## src/rtl/chunked_adder_pkg.sv

```systemverilog
// Shared definitions for the chunked adder: FSM state encoding and the
// chunk-count / counter-width helpers.
package chunked_adder_pkg;

    typedef enum logic [1:0] {
        ST_IDLE = 2'd0,
        ST_RUN  = 2'd1,
        ST_DONE = 2'd2
    } state_e;

    function automatic int nchunk_f(input int width, input int chunk);
        return width / chunk;
    endfunction

    // A single-chunk configuration still needs a 1-bit counter.
    function automatic int cnt_w_f(input int nchunk);
        return (nchunk <= 1) ? 1 : $clog2(nchunk);
    endfunction

endpackage

```

## src/rtl/chunked_adder_if.sv

```systemverilog
// Operand/result handshake bundle for the chunked adder.
interface chunked_adder_if #(
    parameter int WIDTH = 16
);
    logic             in_valid;
    logic             in_ready;
    logic [WIDTH-1:0] a;
    logic [WIDTH-1:0] b;
    logic             sub;
    logic             out_valid;
    logic             out_ready;
    logic [WIDTH-1:0] sum;
    logic             cout;
    logic             overflow;
    logic             zero;

    modport master (
        output in_valid, a, b, sub, out_ready,
        input  in_ready, out_valid, sum, cout, overflow, zero
    );

    modport slave (
        input  in_valid, a, b, sub, out_ready,
        output in_ready, out_valid, sum, cout, overflow, zero
    );

endinterface

```

## src/rtl/chunked_adder_chunk.sv

```systemverilog
// Combinational CHUNK-bit ripple-carry adder slice; also exposes the carry
// into its top bit so the parent can derive signed overflow.
module adder_chunk #(
    parameter int CHUNK = 4
) (
    input  logic [CHUNK-1:0] a_i,
    input  logic [CHUNK-1:0] b_i,
    input  logic             cin_i,
    output logic [CHUNK-1:0] s_o,
    output logic             cout_o,
    output logic             c_msb_o
);

    logic [CHUNK:0] carry;

    always_comb begin
        carry    = '0;
        s_o      = '0;
        carry[0] = cin_i;
        for (int i = 0; i < CHUNK; i++) begin
            s_o[i]     = a_i[i] ^ b_i[i] ^ carry[i];
            carry[i+1] = (a_i[i] & b_i[i]) | ((a_i[i] ^ b_i[i]) & carry[i]);
        end
    end

    assign cout_o  = carry[CHUNK];
    assign c_msb_o = carry[CHUNK-1];

endmodule

```

## src/rtl/chunked_adder.sv

```systemverilog
// Multi-cycle add/subtract: one CHUNK-bit slice per clock, carry held in a
// register between slices, result and flags presented behind valid/ready.
//
//   state   | meaning
//   --------+----------------------------------------------------------
//   IDLE    | in_ready high; accept operands on in_valid
//   RUN     | add chunk[count] with carry_q; last chunk sets flags
//   DONE    | out_valid high; hold results until out_ready
module chunked_adder
    import chunked_adder_pkg::*;
#(
    parameter int WIDTH = 16,
    parameter int CHUNK = 4
) (
    input  logic            clk,
    input  logic            reset,
    chunked_adder_if.slave  bus
);

    localparam int NCHUNK = nchunk_f(WIDTH, CHUNK);
    localparam int CW     = cnt_w_f(NCHUNK);
    localparam logic [CW-1:0] LAST = CW'(NCHUNK - 1);

    state_e state_q, state_d;

    logic [NCHUNK-1:0][CHUNK-1:0] a_q, a_d;
    logic [NCHUNK-1:0][CHUNK-1:0] b_q, b_d;
    logic [NCHUNK-1:0][CHUNK-1:0] sum_q, sum_d;
    logic [CW-1:0]                count_q, count_d;
    logic                         carry_q, carry_d;
    logic                         cout_q, cout_d;
    logic                         ovf_q, ovf_d;
    logic                         zero_q, zero_d;

    logic [CHUNK-1:0] ch_s;
    logic             ch_cout;
    logic             ch_cmsb;

    adder_chunk #(
        .CHUNK (CHUNK)
    ) u_chunk (
        .a_i     (a_q[count_q]),
        .b_i     (b_q[count_q]),
        .cin_i   (carry_q),
        .s_o     (ch_s),
        .cout_o  (ch_cout),
        .c_msb_o (ch_cmsb)
    );

    always_ff @(posedge clk) begin
        if (reset) begin
            state_q <= ST_IDLE;
            a_q     <= '0;
            b_q     <= '0;
            sum_q   <= '0;
            count_q <= '0;
            carry_q <= 1'b0;
            cout_q  <= 1'b0;
            ovf_q   <= 1'b0;
            zero_q  <= 1'b0;
        end else begin
            state_q <= state_d;
            a_q     <= a_d;
            b_q     <= b_d;
            sum_q   <= sum_d;
            count_q <= count_d;
            carry_q <= carry_d;
            cout_q  <= cout_d;
            ovf_q   <= ovf_d;
            zero_q  <= zero_d;
        end
    end

    always_comb begin
        state_d = state_q;
        a_d     = a_q;
        b_d     = b_q;
        sum_d   = sum_q;
        count_d = count_q;
        carry_d = carry_q;
        cout_d  = cout_q;
        ovf_d   = ovf_q;
        zero_d  = zero_q;
        case (state_q)
            ST_IDLE: begin
                if (bus.in_valid) begin
                    // Subtraction is folded in as A + ~B + 1 at capture time.
                    a_d     = bus.a;
                    b_d     = bus.b ^ {WIDTH{bus.sub}};
                    carry_d = bus.sub;
                    count_d = '0;
                    state_d = ST_RUN;
                end
            end
            ST_RUN: begin
                sum_d[count_q] = ch_s;
                carry_d        = ch_cout;
                count_d        = count_q + 1'b1;
                if (count_q == LAST) begin
                    cout_d  = ch_cout;
                    ovf_d   = ch_cmsb ^ ch_cout;
                    zero_d  = (sum_d == '0);
                    state_d = ST_DONE;
                end
            end
            ST_DONE: begin
                if (bus.out_ready) begin
                    state_d = ST_IDLE;
                end
            end
            default: state_d = ST_IDLE;
        endcase
    end

    assign bus.in_ready  = (state_q == ST_IDLE);
    assign bus.out_valid = (state_q == ST_DONE);
    assign bus.sum       = sum_q;
    assign bus.cout      = cout_q;
    assign bus.overflow  = ovf_q;
    assign bus.zero      = zero_q;

endmodule

```

## src/flat_wrapper.sv

```systemverilog
// flat-port wrapper written by rule: the top's interface ports become plain ports
module chunked_adder_flat import chunked_adder_pkg::*;
#(
    parameter int WIDTH = 16,
    parameter int CHUNK = 4
)
  (clk, reset, bus_in_valid, bus_a, bus_b, bus_sub, bus_out_ready, bus_in_ready, bus_out_valid, bus_sum, bus_cout, bus_overflow, bus_zero);
  chunked_adder_if #(.WIDTH(WIDTH)) bus_i ();
  input  logic clk;
  input  logic reset;
  input wire logic [$bits(bus_i.in_valid)-1:0] bus_in_valid;
  input wire logic [$bits(bus_i.a)-1:0] bus_a;
  input wire logic [$bits(bus_i.b)-1:0] bus_b;
  input wire logic [$bits(bus_i.sub)-1:0] bus_sub;
  input wire logic [$bits(bus_i.out_ready)-1:0] bus_out_ready;
  output wire logic [$bits(bus_i.in_ready)-1:0] bus_in_ready;
  output wire logic [$bits(bus_i.out_valid)-1:0] bus_out_valid;
  output wire logic [$bits(bus_i.sum)-1:0] bus_sum;
  output wire logic [$bits(bus_i.cout)-1:0] bus_cout;
  output wire logic [$bits(bus_i.overflow)-1:0] bus_overflow;
  output wire logic [$bits(bus_i.zero)-1:0] bus_zero;
  assign bus_i.in_valid = bus_in_valid;
  assign bus_i.a = bus_a;
  assign bus_i.b = bus_b;
  assign bus_i.sub = bus_sub;
  assign bus_i.out_ready = bus_out_ready;
  assign bus_in_ready = bus_i.in_ready;
  assign bus_out_valid = bus_i.out_valid;
  assign bus_sum = bus_i.sum;
  assign bus_cout = bus_i.cout;
  assign bus_overflow = bus_i.overflow;
  assign bus_zero = bus_i.zero;
  chunked_adder #(.WIDTH(WIDTH), .CHUNK(CHUNK)) u_core (.clk(clk), .reset(reset), .bus(bus_i));
endmodule
```

## config.mk

```make
export PLATFORM = asap7
export DESIGN_NAME = chunked_adder_flat
export DESIGN_NICKNAME = d
export VERILOG_FILES = /design/src/rtl/chunked_adder_pkg.sv /design/src/rtl/chunked_adder_if.sv /design/src/rtl/chunked_adder_chunk.sv /design/src/rtl/chunked_adder.sv /design/src/flat_wrapper.sv
export SDC_FILE = /design/constraint.sdc
export NUM_CORES = 1
export LEC_CHECK = 0
export BUFFER_PORTS_ARGS = -buffer_cell BUFx2_ASAP7_75t_R
export CORE_ASPECT_RATIO = 0.6
export CORE_UTILIZATION = 57
export CORNER = TC
export DETAILED_ROUTE_END_ITERATION = 12
export PLACE_DENSITY_LB_ADDON = 0.12
export SLEW_MARGIN = 15
export SYNTH_ARGS = -nofsm -noshare
export SYNTH_HDL_FRONTEND = slang
export SYNTH_HIERARCHICAL = 1
export SYNTH_MINIMUM_KEEP_SIZE = 0
export SYNTH_SLANG_ARGS = --single-unit
```

## constraint.sdc

```tcl
# times in ps, capacitances in fF
create_clock -name clk -period 695 [get_ports clk]
set_clock_uncertainty 15 [all_clocks]
set_input_delay 34.75 -clock clk [delete_from_list [all_inputs] [get_ports clk]]
set_output_delay 34.75 -clock clk [all_outputs]
set_load 1 [all_outputs]
```

# Yosys cells after proc, flatten, opt, wreduce, memory -nomap -nowiden
# Cells that the tools add are included.
word_totals:
  ff_bits: 56
  in_bits: 37
  output_inout_bits: 21
  elab_cells: 72
op_classes:
  add_sub_neg: 1
  magnitude_cmp: 2
  eq_ne: 6
  mux: 15
  bitwise: 22
  n_reduce_logical: 8
ops:
  columns: ["cell", "n"]
  rows:
  - ["$bmux W4 S2", 2]
  - ["$bwmux W16", 1]
  - ["$logic_not A16 Y1", 1]
  - ["$xor A16 B16 Y16", 1]
  - ["$mux W4", 3]
  - ["$xor A1 B1 Y1", 9]
  - ["$and A1 B1 Y1", 8]
  - ["$demux W4 S2", 1]
  - ["$mux W2", 4]
  - ["$pmux W2 S3", 1]
  - ["$reduce_and A2 Y1", 3]
  - ["$eq A2 B2 Y1 const B", 2]
  - ["$ne A2 B2 Y1 const B", 2]
  - ["$or A1 B1 Y1", 4]
  - ["$pmux W2 S2", 1]
  - ["$lt A2 B3 Y1 const B", 1]
  - ["$reduce_and A3 Y1", 1]
  - ["$add A2 B1 Y2 const B", 1]
  - ["$eq A2 B1 Y1 const B", 1]
  - ["$ge A2 B1 Y1 const B", 1]
  - ["$logic_not A2 Y1", 1]
  - ["$ne A2 B1 Y1 const B", 1]
  - ["$pmux W1 S2", 1]
  - ["$reduce_bool A2 Y1", 1]
  - ["2 further kinds", 2]

# Depth between registers and ports, before layout
# Gate-level depths: netlist of the first run.
depth:
  word_depth: 12
  ltp_mapped: 18

# Cells and area by module
# The synthesis of the first run kept the hierarchy.
by_module_without_submodules:
  columns: ["mod", "n_inst", "cells_per_inst", "area_each_um2", "seq_area_each_um2"]
  rows:
  - ["chunked_adder", 1, 328, 42.267, 16.330]
  - ["adder_chunk", 1, 12, 1.400, 0.000]

# Worst setup path after synthesis of the first run
# Ideal clock, no wire load.
synth_timing:
  kind: "register to register"
  startpoint: "reg u_core.count_q[0]"
  endpoint: "reg u_core.zero_q (netlist: u_core/bus.zero)"
  setup_time_ps: 20.7
  arrival_ps: 493.3
  required_ps: 659.3
  path_slack_ps: 165.9
  path_stages_with_launch: 18
  synth_period_minus_slack_ps: 529.1
  path_cell_list: "DFFHQNx1 BUFx6f BUFx2 NAND2x1 OA211x2 AO21x1 FAx1 INVx3 FAx1 INVx3 FAx1 INVx3 FAx1 INVx3 OR4x1 OA21x2 OR4x1 OAI21x1"
synth_between:
  elab_chain_cells: 12
  elab_cells_between_ends: 30
synth_rtl:
  columns: ["element", "line", "text"]
  rows:
  - ["from (decl)", "chunked_adder.sv:29", "logic [CW-1:0] count_q, count_d;"]
  - ["from (signal assigned)", "chunked_adder.sv:66", "count_q <= count_d;"]
  - ["$bmux W4 S2, on equally long branches", "chunked_adder.sv:42, chunked_adder.sv:43", null]
  - ["$mux W4, on equally long branches", "chunked_adder.sv:42, chunked_adder.sv:43", null]
  - ["$xor A1 B1 Y1", "chunked_adder_chunk.sv:22", "carry[i+1] = (a_i[i] & b_i[i]) | ((a_i[i] ^ b_i[i]) & carry[i]);"]
  - ["$and A1 B1 Y1", "chunked_adder_chunk.sv:22", null]
  - ["$or A1 B1 Y1", "chunked_adder_chunk.sv:22", null]
  - ["$and A1 B1 Y1", "chunked_adder_chunk.sv:22", null]
  - ["$or A1 B1 Y1", "chunked_adder_chunk.sv:22", null]
  - ["$and A1 B1 Y1", "chunked_adder_chunk.sv:22", null]
  - ["$or A1 B1 Y1 (*)", "chunked_adder_chunk.sv:22", null]
  - ["via u_core.ch_cmsb", "chunked_adder.sv:37", "logic ch_cmsb;"]
  - ["$xor A1 B1 Y1 (*)", "chunked_adder_chunk.sv:21", "s_o[i] = a_i[i] ^ b_i[i] ^ carry[i];"]
  - ["via u_core.ch_s[3]", "chunked_adder.sv:35", "logic [CHUNK-1:0] ch_s;"]
  - ["$bwmux W16 (*)", "chunked_adder.sv:96", "sum_d[count_q] = ch_s;"]
  - ["$logic_not A16 Y1 (*)", "chunked_adder.sv:102", "zero_d = (sum_d == '0);"]
  - ["to (signal assigned)", "chunked_adder.sv:70", "zero_q <= zero_d;"]
  - ["to (decl)", "chunked_adder.sv:33", "logic zero_q, zero_d;"]
# Mark *: on every way through the listed nets, which the timed path passes. The rest lies on a longest branch. The select of a mux whose other input is x is not followed.
# A chain may end at the register's enable or synchronous reset.

# Worst setup path after layout of the first run
# Same ends and word-level chain as after synthesis.

==> impl_metrics.tcl, run 1 <==
set metrics [dict create \
    outcome "completed" \
    clockRootBuffer "BUFx4" \
    yosysSeqAreaShare_pct 37.4 \
    portBuffers 57 \
    hpwl_um 590 \
    ir_drop_uv 3220 \
    clk_latency_ps 59 \
    start_util_pct 60.0 \
    power_leakage_nw 43.8 \
    maxSlewViolCount 0 \
    die_y_um 8.78 \
    timing.final.ws_setup_ps 125 \
    ys_ff_latch 56 \
    wl_m2_um 366 \
    area_growth_pct 13.1 \
    synth_cells 340 \
    relSlewSlack_pct 40.3 \
    hold_depth 3 \
    report.final.setup_viol 0 \
    routed-wl-m4_um 82 \
    cp.required_ps 730 \
    tns_ps 0 \
    route.m3.wl_um 335 \
    diodes 0 \
    period_share_pct 82.0 \
    critical_path.max_stage_delay_ps 124 \
    reg2regPathDepth 14 \
    cp_slowest_cell "DFFHQNx1" \
    synth_fp_nets 381 \
    fmax_mhz 1760 \
    path_clk_slew_ps 29 \
    cts_buffers 5 \
    ant_nets 0 \
    htree_num_levels 2 \
    synth_cell_type_count 26 \
    drt_iter0_drc 91 \
    drive_gt1_share_pct 46.9 \
    critPathCaptureType "flip-flop" \
    die-area_um2 117 \
    fin_nets 443 \
    cts_resized 0 \
    avgSynthCellArea_um2 0.128 \
    drtPass1Iterations 4 \
    final_hold_viol_count 0 \
    placed_area_um2 47.2 \
    num_vias 3169 \
    rsz0062_at_grt "false" \
    r2r_start "u_core/count_q[0]" \
    critPathMaxFanout 20 \
    grt_pass1_wl_um 1320 \
    crit_buf_inv 4 \
    hold_buffers 20 \
    hold_slack_ps 5.44 \
    drc 0 \
    critPathLaunchType "flip-flop" \
    ios 58 \
    post-cts-setup-buffers 0 \
    rows 24 \
    cts_sinks 56 \
    vias_per_cell 7.03 \
    grt_remaining_overflow 0 \
    die_w_um 13.3 \
    finalInstanceArea_um2 49.4 \
    place_congestion 0.560 \
    yosysWarnings 34 \
    grt_max_degree 49 \
    cts_tree "built" \
    path_cells "BUFx3 > NAND2x1 > OA211x2 > AO21x1 > FAx1 > INVx3 > FAx1 > INVx3 > FAx1 > INVx3 > OR4x1 > OA21x2 > OR4x1 > OAI21x1" \
    min_path_type "input port to flip-flop" \
    clockBufferDepth 2 \
    grt_pass1_vias 2834 \
    synthesis.area_um2 43.7 \
    path_class "flip-flop to flip-flop" \
    core_um2 72.8 \
    hold_end "u_core/a_q[6]" \
    worst_pin_slew_ps 191 \
    timing.rr.end "u_core/bus.zero" \
    worstHoldStart "bus_a[6]" \
    power_density_mw_per_mm2 4340 \
    critPathTopFamily "adder cells" \
    cap_violations 0 \
    wl_um 819 \
    dp_slack_ps 125 \
    grt_usage_pct 8.81 \
    p_total_mw 0.214 \
    arrival_ps 605 \
    dr.max_layer_used "M5" \
    wl_per_cell_um 1.82 \
    reg2reg_slack_ps 125 \
    finalCriticalPeriod_ps 570 \
]
layer usage:
layer | up-vias | global-route usage [%]
M1 | 1259 | -
M2 | 1687 | 22.9
M3 | 184 | 14.0
M4 | 39 | 3.33
M5 | 0 | 3.20
M6 | 0 | 0
M7 | - | 0
layout make-up:
cell class | instances | area (um2)
fill | 378 | 23.4
inverter | 49 | 2.49
tap | 48 | 1.40
sequential | 56 | 16.3
multi-input combinational | 209 | 22.4
clock buffer | 8 | 0.773
timing repair buffer | 81 | 5.96
report_power, final:
group | leakage [nW] | total [mW] | switching [mW] | internal, mW
sequential | 12.6 | 0.108 | 0.00535 | 0.103
combinational | 30.3 | 0.0583 | 0.0290 | 0.0292
clock | 0.870 | 0.0477 | 0.0291 | 0.0186
how the worst max path moves through the flow:
stage,startpoint,endpoint,slack (ps),cells past startpoint
6_report,u_core/count_q[0],u_core/bus.zero,125,14
5_1_grt,u_core/count_q[0],u_core/bus.zero,107,14
4_1_cts,u_core/count_q[0],u_core/bus.zero,126,14
3_5_place_dp,u_core/count_q[0],u_core/bus.zero,125,14
3_3_place_gp,u_core/count_q[0],u_core/bus.zero,136,14
2_1_floorplan,u_core/count_q[0],u_core/bus.zero,166,17
cell usage after synthesis:
cell type	number	area share, %
AO32x1	1	0.27
NAND2x1	44	8.8
INVx1	38	3.8
INVx3	9	1.5
INVx4	2	0.40
XOR2x2	17	6.2
OA21x2	3	0.70
BUFx3	5	1.0
BUFx2	15	2.5
AOI21x1	2	0.53
AO21x1	43	8.6
OR3x2	1	0.23
AND2x4	3	1.0
AND3x1	1	0.20
AND2x2	4	0.80
OAI21x1	1	0.27
NAND2x2	1	0.33
OR3x1	5	1.0
BUFx6f	6	2.0
FAx1	4	1.9
NOR2x1	9	1.8
OR5x1	2	0.53
OA211x2	60	16
NAND3x1	2	0.73
DFFHQNx1	56	37
OR4x1	6	1.4
kinds of logic after synthesis:
group	Yosys count	synth area share (%)
simple gates	78	16.9
fa+ha+maj	4	1.87
compound gates	110	26.4
flops	56	37.4
buf+inv	75	11.2
xor+xnor	17	6.24
registers in the layout, summed over array words and instances, names as in the netlist:
name / cells
u_core/b_q: 16
u_core/a_q: 16
u_core/bus.cout: 1
u_core/count_q: 2
u_core/carry_q: 1
u_core/state_q: 2
u_core/bus.overflow: 1
u_core/bus.zero: 1
u_core/bus.sum: 16
layout by cell type, fill, tap and decap left out, types with 2 or more instances in the layout:
cell type / netlist / final
AND2x2: 4 / 4
AND2x4: 3 / 3
AO21x1: 43 / 43
AOI21x1: 2 / 2
BUFx2: 15 / 79
BUFx3: 5 / 4
BUFx4: 0 / 5
DFFHQNx1: 56 / 56
FAx1: 4 / 4
INVx1: 38 / 38
INVx3: 9 / 9
INVx4: 2 / 2
NAND2x1: 44 / 44
NAND3x1: 2 / 2
NOR2x1: 9 / 9
OA211x2: 60 / 60
OA21x2: 3 / 3
OR3x1: 5 / 5
OR4x1: 6 / 6
OR5x1: 2 / 2
XOR2x2: 17 / 17
worst reg2reg max path, stage by stage (launching register included):
cell	delay [ps]
DFFHQNx1	124
BUFx3	59
NAND2x1	14
OA211x2	36
AO21x1	29
FAx1	35
INVx3	12
FAx1	30
INVx3	16
FAx1	61
INVx3	22
OR4x1	40
OA21x2	18
OR4x1	37
OAI21x1	14
through the flow:
stage | cells | util, %
after floorplan | 340 | -
after global placement | 423 | 64.8
after detailed placement | 423 | 64.8
after CTS | 451 | 67.9
after global routing | 451 | 67.9
final | 451 | 67.9
No activity file was read; power rests on OpenSTA's default activity.
==> run 2, diff against run 1 <==
--- a/config.mk
+++ b/config.mk
@@ -7,7 +7,7 @@
 export LEC_CHECK = 0
 export BUFFER_PORTS_ARGS = -buffer_cell BUFx2_ASAP7_75t_R
 export CORE_ASPECT_RATIO = 0.6
-export CORE_UTILIZATION = 57
+export CORE_UTILIZATION = 51
 export CORNER = TC
 export DETAILED_ROUTE_END_ITERATION = 12
 export PLACE_DENSITY_LB_ADDON = 0.12
==> constraint.sdc (replaced) <==
# times in ps, capacitances in fF
create_clock -name clk -period 520 [get_ports clk]
set_clock_uncertainty 15 [all_clocks]
set_input_delay 26 -clock clk [delete_from_list [all_inputs] [get_ports clk]]
set_output_delay 26 -clock clk [all_outputs]
set_load 1 [all_outputs]
==> run 2 against run 1 <==
Against the previous run: sequential cell count stayed put; via count is 2.8% higher; cell area is 3.5% higher; core utilization is 6.6 points lower; first-iteration DRC count is 42% higher; die area is 9.5% higher; register-to-register slack worse by 100 ps; hold slack worse by 1.7 ps; non-clock buffer count is 20 higher; final cell count is 5.3% higher; fmax is 14% higher; sequential power is 33% higher.
==> impl_metrics.tcl, run 2 (synthesis results as in run 1) <==
set metrics [dict create \
    utilization_pct 61.3 \
    place_congestion 0.540 \
    grt_usage_pct 8.35 \
    cts_buffers 5 \
    cts_sinks 56 \
    r2r_start "u_core/count_q[0]" \
    die_y_um 9.17 \
    maxSlewViolCount 0 \
    portBuffers 57 \
    die_w_um 13.9 \
    crit_path_start "u_core/count_q[0]" \
    start_util_pct 52.4 \
    finalCriticalPeriod_ps 499 \
    power_density_mw_per_mm2 5680 \
    placed_area_um2 47.4 \
    grt_max_degree 49 \
    critical_path.max_stage_delay_ps 69 \
    num_vias 3258 \
    final_hold_viol_count 0 \
    grt_remaining_overflow 0 \
    ir_drop_uv 1520 \
    min_path_type "input port to flip-flop" \
    vias_per_cell 6.86 \
    drt_iter0_drc 129 \
    area_growth_pct 17.1 \
    critPathCaptureType "flip-flop" \
    ant_nets 0 \
    grt_pass1_wl_um 1400 \
    cp_slowest_cell "DFFHQNx2" \
    tns_ps 0 \
    worst_pin_slew_ps 204 \
    relSlewSlack_pct 36.1 \
    cap_violations 0 \
    rows 26 \
    nFillCells 482 \
    report.final.setup_viol 0 \
    htree_num_levels 2 \
    p_total_mw 0.290 \
    diodes 0 \
    outcome "completed" \
    drtPass1Iterations 4 \
    rsz0062_at_grt "false" \
    crit_buf_inv 5 \
    finalInstanceArea_um2 51.1 \
    core_um2 83.4 \
    fmax_mhz 2000 \
    path_cells "BUFx2 > OA211x2 > AO21x1 > FAx1 > INVx3 > FAx1 > INVx3 > FAx1 > INVx3 > FAx1 > INVx3 > OR4x1 > OA21x2 > OR4x1 > OAI21x1" \
    grt_pass1_vias 2950 \
    fin_nets 463 \
    worstHoldStart "bus_b[6]" \
    clockRootBuffer "BUFx4" \
    critPathMaxFanout 5 \
    cts_tree "built" \
    die-area_um2 128 \
    drive_gt1_share_pct 49.6 \
    wl_per_cell_um 1.83 \
    drc 0 \
    stdcell_count 475 \
    power_leakage_nw 45.6 \
    wl_um 870 \
    path_class "flip-flop to flip-flop" \
    path_clk_slew_ps 29 \
    cp.required_ps 555 \
    hpwl_um 607 \
    critPathLaunchType "flip-flop" \
    critPathTopFamily "adder cells" \
    period_share_pct 95.9 \
    clockBufferDepth 2 \
    arrival_ps 534 \
    final_cell_mix "96 x BUFx2, 60 x OA211x2, 55 x DFFHQNx1" \
    layout_commonest_cell "BUFx2" \
    dp.cells 428 \
    clk_latency_ps 59 \
    ios 58 \
]
-- run 2: changes by cell type in the layout (fill, tap and decap cells not counted) --
cell	before	now
BUFx3	4	5
BUFx6f	0	1
DFFHQNx2	0	1
DFFHQNx1	56	55
BUFx2	79	96
BUFx4f	1	2
-- run 2: final timing paths --
| check | end | slack, ps | cells after the start |
|---|---|---|---|
| max reg2reg | u_core/bus.zero | 21 | 15 |
| min | u_core/b_q[6] | 4 | 3 |
| min reg2reg | u_core/bus.zero | 56 | 3 |
| max | u_core/bus.zero | 21 | 15 |
-- run 2: repair_timing --
item / in CTS / in global routing
setup buffers: 0 / 3
gates resized for setup: 0 / 1
setup endpoints to repair: 0 / 1
endpoints found under the hold margin: 18 / 0
hold buffers: 36 / 0
-- run 2: metal layers --
metal,track usage (%),vias to the layer above,routed length [um]
M5,2.67,0,32
M6,0,0,0
M7,0,-,0
M2,21.5,1741,391
M4,3.46,37,88
M3,13.5,181,357
M1,-,1299,-
-- run 2: layout make-up --
cell class | count | area [um2] | share of cell area, %
tap | 52 | 1.52 | 2.97
timing repair buffer | 101 | 7.55 | 14.8
inverter | 49 | 2.49 | 4.88
sequential | 56 | 16.3 | 32.0
multi-input combinational | 209 | 22.4 | 43.9
clock buffer | 8 | 0.773 | 1.51
-- run 2: worst register-to-register path, stage by stage, from the launching register on --
cell      delay (ps)
DFFHQNx2          69
BUFx2             31
OA211x2           34
AO21x1            28
FAx1              34
INVx3             12
FAx1              31
INVx3             12
FAx1              30
INVx3             15
FAx1              58
INVx3             15
OR4x1             34
OA21x2            19
OR4x1             38
OAI21x1           14
-- run 2: power by group --
group	leakage, nW	total (mW)	switching (mW)	internal [mW]
logic	32.1	0.0833	0.0409	0.0423
clock network	0.870	0.0635	0.0386	0.0249
registers	12.6	0.144	0.00603	0.138
total	45.6	0.290	0.0856	0.205
-- run 2: through the flow --
step                      setup slack, ps  hold slack (ps)
after detailed placement             1.17             27.9
after CTS                            3.29             2.57
final                                21.1             3.78
after floorplan                      3.53             5.71
after global placement               8.53             28.4
after global routing                 5.02            0.877
==> run 3, diff against run 2 <==
--- a/config.mk
+++ b/config.mk
@@ -7,8 +7,10 @@
 export LEC_CHECK = 0
 export BUFFER_PORTS_ARGS = -buffer_cell BUFx2_ASAP7_75t_R
 export CORE_ASPECT_RATIO = 0.6
+export CORE_MARGIN = 2
 export CORE_UTILIZATION = 51
 export CORNER = TC
+export CTS_BUF_LIST = BUFx16f_ASAP7_75t_R
 export DETAILED_ROUTE_END_ITERATION = 12
 export PLACE_DENSITY_LB_ADDON = 0.12
 export SLEW_MARGIN = 15
==> constraint.sdc (replaced) <==
# times in ps, capacitances in fF
create_clock -name clk -period 440 [get_ports clk]
set_clock_uncertainty 15 [all_clocks]
set_input_delay 22 -clock clk [delete_from_list [all_inputs] [get_ports clk]]
set_output_delay 22 -clock clk [all_outputs]
set_load 1 [all_outputs]
==> run 3 against run 2 <==
Against the previous run: the flow now finishes with violations (setup timing); setup slack worse by 64 ps; hold slack better by 4.3 ps; sequential power up 19%; clock-buffer cell count down 3; critical path type unchanged.
==> impl_metrics.tcl, run 3 (synthesis results as in run 1) <==
set metrics [dict create \
    placed_area_um2 48.3 \
    maxSlewViolCount 0 \
    p_comb_share_pct 25.6 \
    wl_um 911 \
    dp_slack_ps -58.1 \
    grt_pass1_vias 2861 \
    cp.required_ps 453 \
    grt_max_degree 38 \
    cts_buffers 5 \
    die_y_um 11.2 \
    area_growth_pct 19.1 \
    clockRootBuffer "BUFx16f" \
    grtUsagem2_pct 17.0 \
    drt_iter0_drc 106 \
    hpwl_um 676 \
    gr-usage-m4_pct 2.95 \
    clk_latency_ps 41 \
    report.final.setup_viol 4 \
    critPathMaxFanout 6 \
    diodes 0 \
    portBuffers 57 \
    vias_per_cell 6.80 \
    critical_path.max_stage_delay_ps 58 \
    critPathCaptureType "flip-flop" \
    ios 58 \
    power_density_mw_per_mm2 7960 \
    timing.final.ws_setup_ps -43.1 \
    swShare_pct 27.2 \
    path_class "flip-flop to flip-flop" \
    stdcell_count 468 \
    path_cells "BUFx6f > NAND2x1 > OA211x2 > AO21x1 > FAx1 > INVx3 > FAx1 > INVx3 > FAx1 > INVx3 > FAx1 > BUFx3 > INVx3 > OR4x1 > OA21x2 > OR4x1 > OAI21x1" \
    grt_busiest_layer "M2" \
    drive_gt1_share_pct 49.0 \
    grt_remaining_overflow 0 \
    start_util_pct 54.5 \
    wl_per_cell_um 1.95 \
    fin_nets 459 \
    cap_violations 0 \
    finalCriticalPeriod_ps 483 \
    power_leakage_nw 48.2 \
    path_clk_slew_ps 13 \
    power_switching_mw 0.113 \
    period_share_pct 110 \
    layout_commonest_cell "BUFx2" \
    die_w_um 15.9 \
    power.internal_mw 0.301 \
    final_hold_viol_count 0 \
    num_vias 3183 \
    drc 0 \
    place_congestion 0.563 \
    ant_nets 0 \
    critPathLaunchType "flip-flop" \
    cts_sinks 56 \
    rows 25 \
    violations "setup timing" \
    worst_pin_slew_ps 203 \
    drtPass1Iterations 4 \
    grt_pass1_wl_um 1450 \
    fmax_mhz 2070 \
    min_path_type "input port to flip-flop" \
    utilization_pct 64.8 \
    p_total_mw 0.414 \
    final_cell_mix "77 x BUFx2, 60 x OA211x2, 55 x DFFHQNx1" \
    arrival_ps 496 \
    finalInstanceArea_um2 52.0 \
    clockBufferDepth 2 \
    die-area_um2 178 \
    grt_usage_pct 6.46 \
    rsz0062_at_grt "true" \
    ir_drop_uv 2110 \
    htree_num_levels 2 \
    pwr-share-seq_pct 41.6 \
    use_m3_pct 9.53 \
    cts_tree "built" \
    core_um2 80.2 \
    relSlewSlack_pct 36.5 \
    cp_slowest_cell "DFFHQNx2" \
    outcome "finished with violations" \
    power.share.clock_pct 32.8 \
    dp.cells 437 \
]
-- run 3: final cells by class --
type | instances | area [um2]
inverters | 49 | 2.49
multi-input cells | 209 | 22.4
clock buffers | 5 | 1.60
fillers | 429 | 28.2
repair buffers | 97 | 7.54
well taps | 50 | 1.46
clock inverters | 2 | 0.117
flip-flops and latches | 56 | 16.3
-- run 3: metrics by stage --
stage               hold slack (ps)  TNS (ps)
floorplan                      1.71      -111
global placement               24.7     -95.0
detailed placement             26.1      -118
CTS                            6.43     -54.2
global route                   5.87      -176
finish                         8.04     -90.9
-- run 3: metal layers --
metal / vias to the layer above / wire, um
M2: 1659 / 415
M4: 35 / 111
M6: 0 / 0
M7: - / 0
M5: 0 / 41
M1: 1290 / -
M3: 199 / 343
-- run 3: timing repair --
action,CTS,global route
endpoints found under the hold margin,17,0
hold buffers,19,0
setup buffers,2,3
resized for setup,0,2
setup endpoints to repair,4,5
gates cloned,0,0
pin swaps,4,1
-- run 3: worst max-delay path, delay by kind of cell, from the launching register on --
kind	cells	cell delay, ps
AOI/OAI and AO/OA	4	94
adders and majority gates	4	131
buffers and inverters	6	94
DFF	1	58
and+or+nand+nor	3	75
-- run 3: path summary, 6_finish.rpt --
path	end	slack (ps)	from	cells past startpoint
worst max-delay path	u_core/bus.zero	-43	u_core/count_q[0]	17
worst min-delay path	u_core/state_q[1]	8	bus_out_ready	4
worst max register to register	u_core/bus.zero	-43	u_core/count_q[0]	17
worst min register to register	u_core/bus.zero	52	u_core/bus.zero	3
-- run 3: power groups by stage --
stage	clock network (mW)	logic, mW	registers, mW
after CTS	0.136	0.102	0.172
after floorplan	0	0.0799	0.175
after detailed placement	0	0.0974	0.177
final	0.135	0.106	0.172
after global placement	0	0.0970	0.177
after global routing	0.141	0.112	0.173
